$ cat src/rtl/rst_sequencer.sv
// Staged reset release sequencer: holds all downstream resets while a request is
// active, then releases domains 0..NSTAGE-1 one at a time, each gated by its ack.
module rst_sequencer #(
  parameter int NSTAGE  = 3,
  parameter int HOLD    = 4,
  parameter int TIMEOUT = 15
) (
  input  logic              clk,
  input  logic              irst,
  input  logic              ireq,
  input  logic [NSTAGE-1:0] iack,
  output logic [NSTAGE-1:0] orst,
  output logic              oready,
  output logic              oerr
);

  localparam int HW = (HOLD > 1) ? $clog2(HOLD) : 1;
  localparam int TW = $clog2(TIMEOUT + 1);
  localparam int IW = (NSTAGE > 1) ? $clog2(NSTAGE) : 1;

  localparam logic [HW-1:0] HOLD_LAST = HW'(HOLD - 1);
  localparam logic [TW-1:0] TMO_LAST  = TW'(TIMEOUT);
  localparam logic [IW-1:0] IDX_LAST  = IW'(NSTAGE - 1);

  typedef enum logic [2:0] {
    S_ASSERT,
    S_HOLD,
    S_REL,
    S_WAITACK,
    S_DONE
  } state_t;

  state_t            state_q, state_d;
  logic [HW-1:0]     hold_cnt_q, hold_cnt_d;
  logic [TW-1:0]     timer_q, timer_d;
  logic [IW-1:0]     idx_q, idx_d;
  logic [NSTAGE-1:0] orst_q, orst_d;
  logic              oready_q, oready_d;
  logic              oerr_q, oerr_d;

  // One-hot decode of the current stage; used both to pick the one ack we
  // listen to and to clear exactly one reset bit when leaving REL.
  logic [NSTAGE-1:0] stage_sel;
  logic              ack_sel;

  generate
    for (genvar gi = 0; gi < NSTAGE; gi++) begin : g_sel
      assign stage_sel[gi] = (idx_q == IW'(gi));
    end
  endgenerate

  assign ack_sel = |(iack & stage_sel);

  always_comb begin
    state_d    = state_q;
    hold_cnt_d = hold_cnt_q;
    timer_d    = timer_q;
    idx_d      = idx_q;
    orst_d     = orst_q;
    oready_d   = oready_q;
    oerr_d     = oerr_q;

    if (ireq) begin
      // A request restarts the whole sequence from any state; oerr is kept.
      state_d    = S_ASSERT;
      hold_cnt_d = '0;
      timer_d    = '0;
      idx_d      = '0;
      orst_d     = '1;
      oready_d   = 1'b0;
    end else begin
      unique case (state_q)
        S_ASSERT: begin
          orst_d     = '1;
          oready_d   = 1'b0;
          hold_cnt_d = '0;
          state_d    = S_HOLD;
        end

        S_HOLD: begin
          if (hold_cnt_q == HOLD_LAST) begin
            state_d = S_REL;
          end else begin
            hold_cnt_d = hold_cnt_q + HW'(1);
          end
        end

        S_REL: begin
          orst_d  = orst_q & ~stage_sel;
          timer_d = '0;
          state_d = S_WAITACK;
        end

        S_WAITACK: begin
          if (ack_sel) begin
            if (idx_q == IDX_LAST) begin
              state_d  = S_DONE;
              oready_d = 1'b1;
            end else begin
              idx_d   = idx_q + IW'(1);
              state_d = S_REL;
            end
          end else if (timer_q == TMO_LAST) begin
            // Stage never came alive: flag it, re-assert everything and retry
            // through a full HOLD period.
            oerr_d     = 1'b1;
            orst_d     = '1;
            oready_d   = 1'b0;
            idx_d      = '0;
            timer_d    = '0;
            hold_cnt_d = '0;
            state_d    = S_ASSERT;
          end else begin
            timer_d = timer_q + TW'(1);
          end
        end

        S_DONE: begin
          orst_d   = '0;
          oready_d = 1'b1;
        end

        default: begin
          state_d    = S_ASSERT;
          orst_d     = '1;
          oready_d   = 1'b0;
          idx_d      = '0;
          timer_d    = '0;
          hold_cnt_d = '0;
        end
      endcase
    end
  end

  always_ff @(posedge clk) begin
    if (irst) begin
      state_q    <= S_ASSERT;
      hold_cnt_q <= '0;
      timer_q    <= '0;
      idx_q      <= '0;
      orst_q     <= '1;
      oready_q   <= 1'b0;
      oerr_q     <= 1'b0;
    end else begin
      state_q    <= state_d;
      hold_cnt_q <= hold_cnt_d;
      timer_q    <= timer_d;
      idx_q      <= idx_d;
      orst_q     <= orst_d;
      oready_q   <= oready_d;
      oerr_q     <= oerr_d;
    end
  end

  assign orst   = orst_q;
  assign oready = oready_q;
  assign oerr   = oerr_q;

endmodule

$ cat config.mk
export PLATFORM = ihp-sg13g2
export DESIGN_NAME = rst_sequencer
export DESIGN_NICKNAME = d
export VERILOG_FILES = /design/src/rtl/rst_sequencer.sv
export SDC_FILE = /design/constraint.sdc
export NUM_CORES = 1
export LEC_CHECK = 0
export ABC_AREA = 1
export BUFFER_PORTS_ARGS = -buffer_cell sg13g2_buf_2
export CAP_MARGIN = 10
export CORE_AREA = 25 25 88 91
export CTS_CLUSTER_SIZE = 4
export DETAILED_ROUTE_END_ITERATION = 16
export DIE_AREA = 0 0 113 116
export PLACE_DENSITY = 0.68
export SYNTH_ARGS = -nofsm -noshare
export SYNTH_HDL_FRONTEND = slang
export SYNTH_SLANG_ARGS = --single-unit
$ cat constraint.sdc
create_clock -name clk -period 0.95 [get_ports clk]
set_input_delay 0.285 -clock clk [delete_from_list [all_inputs] [get_ports clk]]
set_output_delay 0.285 -clock clk [all_outputs]
set_load 0.01 [all_outputs]
Word level (Yosys, flattened, before mapping)
Index checks and enable logic that the tools add are counted.
- input port bits: 6
- output and inout bits: 5
- bits in registers: 16
- word-level logic and storage cells: 73
- add/sub/neg operators: 3
- bitwise operators: 11
- reduce and logical (&&, ||, !) cells: 15
- muxes and demuxes: 22
- eq/ne operators: 15
- operator list (operator ; count):
    two-way mux 3 bit ; 6
    case mux 3 bit (5 select lines) ; 1
    case mux 3 bit (4 select lines) ; 1
    AND reduction 3 bit ; 4
    two-way mux 2 bit ; 5
    inequality test 3 bit, second input constant ; 3
    two-way mux 4 bit ; 2
    inequality test 2 bit, second input constant ; 4
    inverter 1 bit ; 8
    case mux 4 bit (2 select lines) ; 1
    AND reduction 4 bit ; 2
    AND 3 bit ; 2
    equality test 3 x 2 -> 1 bit, second input constant ; 2
    case mux 2 bit (3 select lines) ; 1
    OR reduction 2 bit ; 3
    OR reduction 3 bit ; 2
    adder 2 x 1 -> 2 bit, second input constant ; 2
    adder 4 x 1 -> 4 bit, second input constant ; 1
    equality test 2 bit, second input constant ; 2
    equality test 4 bit, second input constant ; 1
    case mux 2 bit (2 select lines) ; 1
    OR reduction 4 bit ; 1
    equality test 3 x 1 -> 1 bit, second input constant ; 1
    equality test 3 bit, second input constant ; 1
    7 further kinds ; 9

Logic depth before layout (Yosys ltp)
Gate-level depths: netlist of the first run.
- depth after elaboration: 5
- gate-level depth with buffers: 9
- depth with buffers taken out: 9

Worst setup path after synthesis of the first run
No wires, ideal clock.
- path kind: reg2reg
- start: register timer_q[0]
- end: register orst_q[0], in the netlist orst[0]
- arrival: 0.862 ns
- library setup time: 0.117 ns
- stages on the path, launching flop included: 9
- path buffers: 0
- clock period less this slack: 0.980 ns
- data required time: 0.833 ns
- setup slack: -0.030 ns
- path through: dfrbpq_1 -> nand3_1 -> nor2_2 -> nor2_1 -> nor2b_2 -> nand2_2 -> o21ai_1 -> inv_2 -> nand2_1
- cells in the longest elaborated chain, start to end: 3
- ends and longest elaborated chain (element ; RTL line ; source):
    start, declared ; 35 ; logic [TW-1:0] timer_q, timer_d;
    start signal, assigned ; 147 ; timer_q <= timer_d;
    equality test 4 bit ; 103 ; end else if (timer_q == TMO_LAST) begin
    inequality test 2 bit (no line) ; n/a ;
    AND reduction 3 bit (no line) ; n/a ;
    end signal, assigned ; 149 ; orst_q <= orst_d;
    end, declared ; 37 ; logic [NSTAGE-1:0] orst_q, orst_d;
No other way between the ends.
A chain may end at the register's enable or synchronous reset.

Final worst setup path of the first run
- start: register state_q[2]
- end: register state_q[0]
- cells in the longest elaborated chain, start to end: 3
- elaborated cells on any way between the ends: 10
- those cells by class: eq/ne: 6; mux: 1; bitwise: 1; reduce/logical: 2
- ends and longest elaborated chain (element ; RTL line ; source):
    start, declared ; 33 ; state_t state_q, state_d;
    start signal, assigned ; 145 ; state_q <= state_d;
    equality test 3 x 2 -> 1 bit (tied with other cells) ; 72 ; unique case (state_q)
    inequality test 3 bit (no line) (tied with other cells) ; n/a ;
    AND reduction 3 bit (no line) ; n/a ;
Parallel ways exist; a longest one is shown, timed or not.

==> reports/summary.txt, run 1 <==
Die area - 13100 um^2
Gp weighted congestion - 0.460
Drt drc - 0
Root buf cell - buf_2
Crit path time final - 1040 ps
Vias in the first global route - 985
Pwr Density - 572 nW/um^2
Crit end category - flop
Crit path kind - flop to flop
Fin. Hold Viols - 0
Worst setup SP type - flop
WL Metal2 - 1.80 mm
CP max FO - 4
Share of the synthesized area in the top cell type - 47.2%
Synthesized instance count - 124
Share of cells above drive strength 1 - 25.3%
Area leader, netlist - dfrbpq_1
Worst-margin pin slew - 197 ps
Final Cycle Share - 110%
IO Pins - 11
CTS Buf Count - 5
Max Cap Violations - 0
Rel. slew slack - 92.1%
Critical Path Start - state_q[2]
H-tree depth - 2
Setup TNS - -703 ps
First-pass GRT wire length - 5.42 mm
Hpwl dp - 2.45 mm
#FFs+latches synth - 16
Final net count - 199
Post-synthesis sequential area ratio - 47.2%
Final Max Slew Viols - 0
FF-to-FF setup slack - -90 ps
Overflow after GRT - 0
Final setup fails - 13
Via count - 915
Routed Antenna Nets - 0
Count leader, synth - nor2_1
Worst R2R Path Depth - 8
Post-synth top flop - dfrbpq_1
Worst skew pair latency - 190 ps
Pleak - 117 nW
Detailed Routing Iterations Pass 1 - 4
Worst min-delay path category - primary input to flop
DR WL Metal4 - 61 um
Fmax - 959 MHz
Chip Width - 113 um
Die height - 116 um
Worst hold margin - 248 ps
Ant diodes - 0
Port buffer count - 10
Area delta synth->final - 37.2%
Wirelength per Cell - 16.0 um
Syn_area_per_cell - 13.4 um^2
R2R Path End - state_q[0]
Worst reg2reg startpoint - state_q[2]
FP Rows - 17
RSZ-0062 raised after global routing - yes
Routed wl Metal3 - 1.24 mm
Reg clk slew, reported paths - 60 ps
Largest cells by area after synthesis - dfrbpq_1, nor2_1, nand2_1
Core area - 4010 um^2
Yosys warning count - 1
CTS sink cnt - 16
Starting Density - 41.4%
Gr usage total - 3.70%
Final Skew - 3.95 ps
Worst Path Arrival - 1110 ps
Peak VDD IR - 5970 uV
Required @ worst endpoint - 1010 ps
Setup crit end - state_q[0]
Well-Tap Cells - 0
Netlist cell types - 18
Hold buffers post-CTS - 0
Via density - 4.72
Status - complete, but fails checks
Setup WS post-layout - -93.0 ps
Pin count of the biggest net entering global routing - 8
Longest Clk Path Bufs - 2
Synthesized area - 1660 um^2
Initial antenna violation count - 0
DR iter-0 viols - 42
Routed WL - 3.10 mm
Commonest cells post-synth - nor2_1, nand2_1, dfrbpq_1
CTS tree - done
Max-fanout violation count - 0
Failing checks - negative setup slack
[metrics by stage]
stage	power, mW	setup slack [ps]	std cells	instance area [um^2]	util, %
3_3_place_gp	1.01	-171	183	2120	52.9
2_1_floorplan	0.973	-20.2	139	1780	-
6_report	1.30	-93.0	194	2280	56.8
3_5_place_dp	1.01	-220	183	2120	52.9
4_1_cts	1.30	-59.2	193	2220	55.3
5_1_grt	1.36	-189	194	2280	56.8
[critical path, cell delays in order, from the launching register on]
cell and delay [ps]:
dfrbpq_2 210, inv_4 30, nand3_1 140, inv_2 80, nand2_2 70, nor3_2 150
buf_2 120, o21ai_1 60, a21oi_1 70
[layer usage]
metal	track usage, %	share of wire [%]
Metal3	5.52	40
Metal4	0	2.0
Metal2	9.70	58
Metal5	0	0
[cell usage in the layout (no fill, tap or decap), drive strengths merged]
cell | Yosys | layout
buf | 0 | 55
nor2 | 27 | 27
nand2 | 24 | 24
tiehi | 1 | 16
dfrbpq | 16 | 16
inv | 15 | 15
o21ai | 10 | 10
a21oi | 10 | 10
nand3 | 8 | 8
nor3 | 6 | 6
nor2b | 5 | 5
nand4 | 1 | 1
xnor2 | 1 | 1
[power by group]
part / total, mW / internal (mW) / switching (mW)
clock: 0.301 / 0.139 / 0.161
combinational: 0.0925 / 0.0367 / 0.0558
sequential: 0.910 / 0.906 / 0.00387
[what timing repair did]
| item | 4_1_cts | 5_1_grt |
|---|---|---|
| resized for setup | 6 | 13 |
| setup buffers | 3 | 2 |
| pin swaps | 2 | 8 |
| endpoints found under the setup margin | 15 | 16 |
[area by class of cell]
| type | count | area [um^2] |
|---|---|---|
| fill | 242 | 1730 |
| multi-input combinational | 92 | 846 |
| timing repair buffer | 47 | 365 |
| clock buffer | 8 | 67.1 |
| sequential | 16 | 793 |
| tie | 16 | 116 |
| inverter | 15 | 90.7 |
[state kept, by name, summed over array words and instances, names as in the netlist]
register and cells:
hold_cnt_q 2, timer_q 4, oerr 1, oready 1, orst 3, idx_q 2, state_q 3
[logic make-up (layout without fill, tap and decap cells)]
kind of cell,count (synthesis),after routing,share of synthesized area [%]
XOR/XNOR,1,1,0.874
AO/OA/AOI/OAI,20,20,10.9
other,1,16,0.437
AND/OR/NAND/NOR,71,71,35.1
flip-flops,16,16,47.2
buffers and inverters,15,70,5.46
[worst min-delay path by stage]
stage / start / end / slack, ps / depth (start not counted)
after floorplan: timer_q[0] / timer_q[0] / 280 / 1
after global placement: orst[2] / orst[2] / 290 / 2
after detailed placement: orst[2] / orst[2] / 290 / 2
after CTS: irst / oerr / 240 / 2
after global routing: irst / oerr / 230 / 2
final: irst / oerr / 250 / 2
Power figures use the tool's default switching activity.
==> run 2: changes to the inputs <==
SKIP_LAST_GASP = 1   (was unset)
==> run 2 against run 1 <==
The run still ends with negative setup slack unresolved. Largest power group unchanged. Hold slack is the same. Register-to-register slack about the same. First-iteration DRC count did not move. Combinational power about the same. Global-route usage unchanged. Sequential cell count is the same. Final cell count stayed put. Highest routed layer unchanged. Core utilization did not move. Setup slack stayed put. Via count did not move. Clock power hardly changed.
==> reports/summary.txt, run 2 (synthesis results as in run 1) <==
Status - complete, but fails checks
Failing checks - negative setup slack
Final Skew - 3.95 ps
Fin. Hold Viols - 0
RSZ-0062 raised after global routing - yes
DR WL Metal4 - 61 um
Rel. slew slack - 92.1%
Reg clk slew, reported paths - 60 ps
DP Cell Count - 183
FP Rows - 17
Longest Clk Path Bufs - 2
Detailed Routing Iterations Pass 1 - 4
Via count - 915
Non-Filler Instances - 194
Total power - 1.30 mW
Max Cap Violations - 0
Wirelength per Cell - 16.0 um
Crit-path max cell delay - 210 ps
Root buf cell - buf_2
Crit end category - flop
Die height - 116 um
CP bufs+invs - 3
Routed wl Metal3 - 1.24 mm
Top routing layer used - Metal4
Final Max Slew Viols - 0
DR iter-0 viols - 42
CTS sink cnt - 16
Setup WS post-layout - -93.0 ps
Final Cycle Share - 110%
Number of flip-flops in the largest register - 4
Crit path kind - flop to flop
Gr usage total - 3.70%
First-pass GRT wire length - 5.42 mm
Critical path cell sequence - inv_4, nand3_1, inv_2, nand2_2, nor3_2, buf_2, o21ai_1, a21oi_1
IO Pins - 11
Worst setup SP type - flop
Crit-path slowest cell - dfrbpq_2
Worst skew pair latency - 190 ps
Worst-margin pin slew - 197 ps
Drt drc - 0
CP delay by family, top - simple AND/OR/NAND/NOR gates
Routed WL - 3.10 mm
Vias in the first global route - 985
Worst min-delay path category - primary input to flop
Worst R2R Path Depth - 8
Largest Register - timer_q
Gp weighted congestion - 0.460
Initial antenna violation count - 0
Required @ worst endpoint - 1010 ps
Share of cells above drive strength 1 - 25.3%
Well-Tap Cells - 0
Crit path time final - 1040 ps
Pwr Density - 572 nW/um^2
Overflow after GRT - 0
CTS tree - done
Final setup fails - 13
Hold buffers post-CTS - 0
Via density - 4.72
CP max FO - 4
Fmax - 959 MHz
Most common cell after layout, fill and taps aside - buf_1
Ant diodes - 0
Pleak - 117 nW
Starting Density - 41.4%
Core Util, Final - 56.8%
Die area - 13100 um^2
CTS Buf Count - 5
Area delta synth->final - 37.2%
Pin count of the biggest net entering global routing - 8
WL Metal2 - 1.80 mm
Hpwl dp - 2.45 mm
Most frequent cells in the layout - buf_1, buf_2, nor2_1, nand2_1, tiehi
H-tree depth - 2
Port buffer count - 10
Final net count - 199
Hold depth - 2
Worst Path Arrival - 1110 ps
Core area - 4010 um^2
Routed Antenna Nets - 0
Peak VDD IR - 5970 uV
Cell depth of the worst setup path - 8
Place WS - -220 ps
Chip Width - 113 um
Max-fanout violation count - 0
-- run 2: cell counts in the layout (fill, tap and decap cells not counted) --
Identical to the previous run, type by type.
-- run 2: worst reg2reg max path, delay by kind of cell (launching register included) --
| family | cells | stage delay, ps |
|---|---|---|
| buffers and inverters | 3 | 230 |
| AOI/OAI and AO/OA | 2 | 130 |
| DFF | 1 | 210 |
| and+or+nand+nor | 3 | 360 |
-- run 2: per-stage QoR --
stage | hold slack, ps | cell area [um^2] | setup TNS (ps)
2_1_floorplan | 279 | 1780 | -83.3
3_3_place_gp | 290 | 2120 | -1660
3_5_place_dp | 292 | 2120 | -2140
4_1_cts | 240 | 2220 | -530
5_1_grt | 231 | 2280 | -2040
6_report | 248 | 2280 | -703
-- run 2: power by group --
group          internal (mW)  switching, mW
combinational         0.0367         0.0558
clock                  0.139          0.161
sequential             0.906        0.00387
-- run 2: area by class of cell --
cell class,count,area [um^2]
Sequential cell,16,793
Multi-Input combinational cell,92,846
Clock buffer,8,67.1
Tie cell,16,116
Inverter,15,90.7
Timing Repair Buffer,47,365
Fill cell,242,1730
-- run 2: what timing repair did --
item,in CTS,in global routing
setup buffers,3,2
cloned,0,0
pin swaps,2,8
hold endpoints to repair,0,0
gates resized for setup,6,13
setup endpoints to repair,15,16
-- run 2: path summary, 6_finish.rpt --
path	slack, ps	startpoint	endpoint
setup / recovery	-90	state_q[2]	state_q[0]
hold / removal	250	irst	oerr
setup reg to reg	-90	state_q[2]	state_q[0]
hold reg to reg	300	oready	oready
-- run 2: layer usage --
layer	vias to the layer above	track usage [%]
Metal1	529	-
Metal2	378	9.70
Metal3	8	5.52
Metal4	0	0
Metal5	-	0
==> run 3: changes to the inputs <==
BUFFER_PORTS_ARGS = unset   (was -buffer_cell sg13g2_buf_2)
DONT_BUFFER_PORTS = 1   (was unset)
PLACE_DENSITY = 0.65   (was 0.68)
==> run 3 against run 2 <==
The flow still finishes with violations (negative setup slack). Sequential cell count unchanged. Register-to-register slack better by 50 ps. Hold slack worse by 74 ps. Sequential power about the same. Clock skew grew 2.6 ps. Wire length is 5.5% lower. Clock power is 3% lower. Sequential share of layout area up 1.7 points. Largest cell class unchanged.
==> reports/summary.txt, run 3 (synthesis results as in run 1) <==
CTS tree - done
Max-fanout violation count - 0
RSZ-0062 raised after global routing - yes
Routed Antenna Nets - 0
Worst hold margin - 175 ps
Worst setup SP type - flop
Cell internal pwr - 1.07 mW
IO Pins - 11
Port buffer count - 0
Hpwl dp - 2.32 mm
DP Cell Count - 165
Worst Path Arrival - 1080 ps
Gr usage total - 3.44%
Reg clk slew, reported paths - 60 ps
DR iter-0 viols - 35
Number of flip-flops in the largest register - 4
Status - complete, but fails checks
Crit-path slowest cell - dfrbpq_2
Most frequent cells in the layout - buf_1, nor2_1, tiehi
FF-to-FF setup slack - -50 ps
Cell depth of the worst setup path - 9
Setup WS post-layout - -45.1 ps
Comb pwr share - 5.9%
Gp weighted congestion - 0.472
Required @ worst endpoint - 1030 ps
Psw - 207 uW
Pleak - 124 nW
Ant diodes - 0
Rel. slew slack - 92.4%
CP max FO - 3
Layout filler cell count - 236
CTS sink cnt - 16
Via count - 869
Worst reg2reg startpoint - state_q[2]
Area of the multi-input gates - 860 um^2
Fin area - 2170 um^2
Wirelength per Cell - 16.4 um
Longest Clk Path Bufs - 2
Setup crit end - oready
Routed WL - 2.93 mm
Core Util, Final - 54.1%
Pin count of the biggest net entering global routing - 8
Failing checks - negative setup slack
Most common cell after layout, fill and taps aside - buf_1
Core area - 4010 um^2
Critical path cell sequence - inv_4, nand3_1, inv_2, buf_2, a21oi_2, nand2_2, o21ai_1, buf_1, nor2_1
Sequential Power Share - 71.3%
Fin. Hold Viols - 0
Worst min-delay path category - primary input to flop
Via density - 4.88
H-tree depth - 2
Area post-placement - 1980 um^2
Vias in the first global route - 907
Clock power share - 22.8%
Crit path kind - flop to flop
Area delta synth->final - 30.6%
Crit end category - flop
Final Max Slew Viols - 0
Largest Register - timer_q
Overflow after GRT - 0
Worst skew pair latency - 190 ps
Sw Share - 16.2%
CP delay by family, top - buffers and inverters
Root buf cell - buf_2
Critical Path Start - state_q[2]
Reg area - 793 um^2
Non-Filler Instances - 178
CP bufs+invs - 4
Crit path time final - 995 ps
Well-Tap Cells - 0
First-pass GRT wire length - 4.88 mm
Share of cells above drive strength 1 - 27.5%
Pwr Density - 590 nW/um^2
Drt drc - 0
Detailed Routing Iterations Pass 1 - 4
FP Rows - 17
CTS Buf Count - 5
Max Cap Violations - 0
R2R Path End - oready
Final net count - 183
Final Cycle Share - 105%
Peak VDD IR - 3170 uV
Fmax - 1000 MHz
Initial antenna violation count - 0
Worst R2R Path Depth - 9
Crit-path max cell delay - 210 ps
Starting Density - 41.4%
Final setup fails - 8
Hold buffers post-CTS - 0
Chip Width - 113 um
Final Skew - 6.52 ps
Worst-margin pin slew - 192 ps
Die area - 13100 um^2
Die height - 116 um
## run 3: changes by cell type in the layout (fill, tap and decap cells not counted), moves of 2 or more
cell,change
a21oi_1,+2
a21oi_2,-2
buf_2,-5
nand2_2,+5
buf_1,-11
nand2_1,-5
## run 3: final cells by class
cell class / count / share of cell area (%)
Inverter: 15 / 4.27
Timing Repair Buffer: 31 / 11.0
Clock buffer: 8 / 3.10
Sequential cell: 16 / 36.6
Tie cell: 16 / 5.36
Multi-Input combinational cell: 92 / 39.7
## run 3: stage by stage
stage / setup TNS, ps / worst slack, ps / total power [mW]
2_1_floorplan: -83.3 / -20.2 / 0.973
3_3_place_gp: -748 / -94.5 / 0.993
3_5_place_dp: -1090 / -125 / 0.993
4_1_cts: -264 / -43.2 / 1.30
5_1_grt: -1460 / -135 / 1.34
6_report: -198 / -45.1 / 1.28
## run 3: worst min path at each step
stage | depth (start not counted) | endpoint | start
final | 1 | oerr | irst
after global routing | 1 | oerr | irst
after CTS | 1 | oerr | irst
after detailed placement | 2 | hold_cnt_q[1] | hold_cnt_q[1]
after global placement | 2 | timer_q[3] | timer_q[3]
after floorplan | 1 | timer_q[0] | timer_q[0]
## run 3: repair_timing
item | in CTS | in global routing
setup buffers | 3 | 2
pin swaps | 4 | 8
gates resized for setup | 18 | 7
setup endpoints to repair | 14 | 15
## run 3: power by group through the flow
stage	sequential, mW	clock [mW]	combinational [mW]
3_3_place_gp	0.926	0	0.0669
4_1_cts	0.912	0.310	0.0737
2_1_floorplan	0.926	0	0.0479
6_report	0.912	0.292	0.0751
5_1_grt	0.911	0.344	0.0863
3_5_place_dp	0.926	0	0.0672
## run 3: layer usage
metal   global-route usage [%]  routed length [um]  up-vias
Metal5                       0                   0        -
Metal3                    5.43                1210        5
Metal1                       -                   -      501
Metal4                       0                  49        0
Metal2                    8.61                1670      363
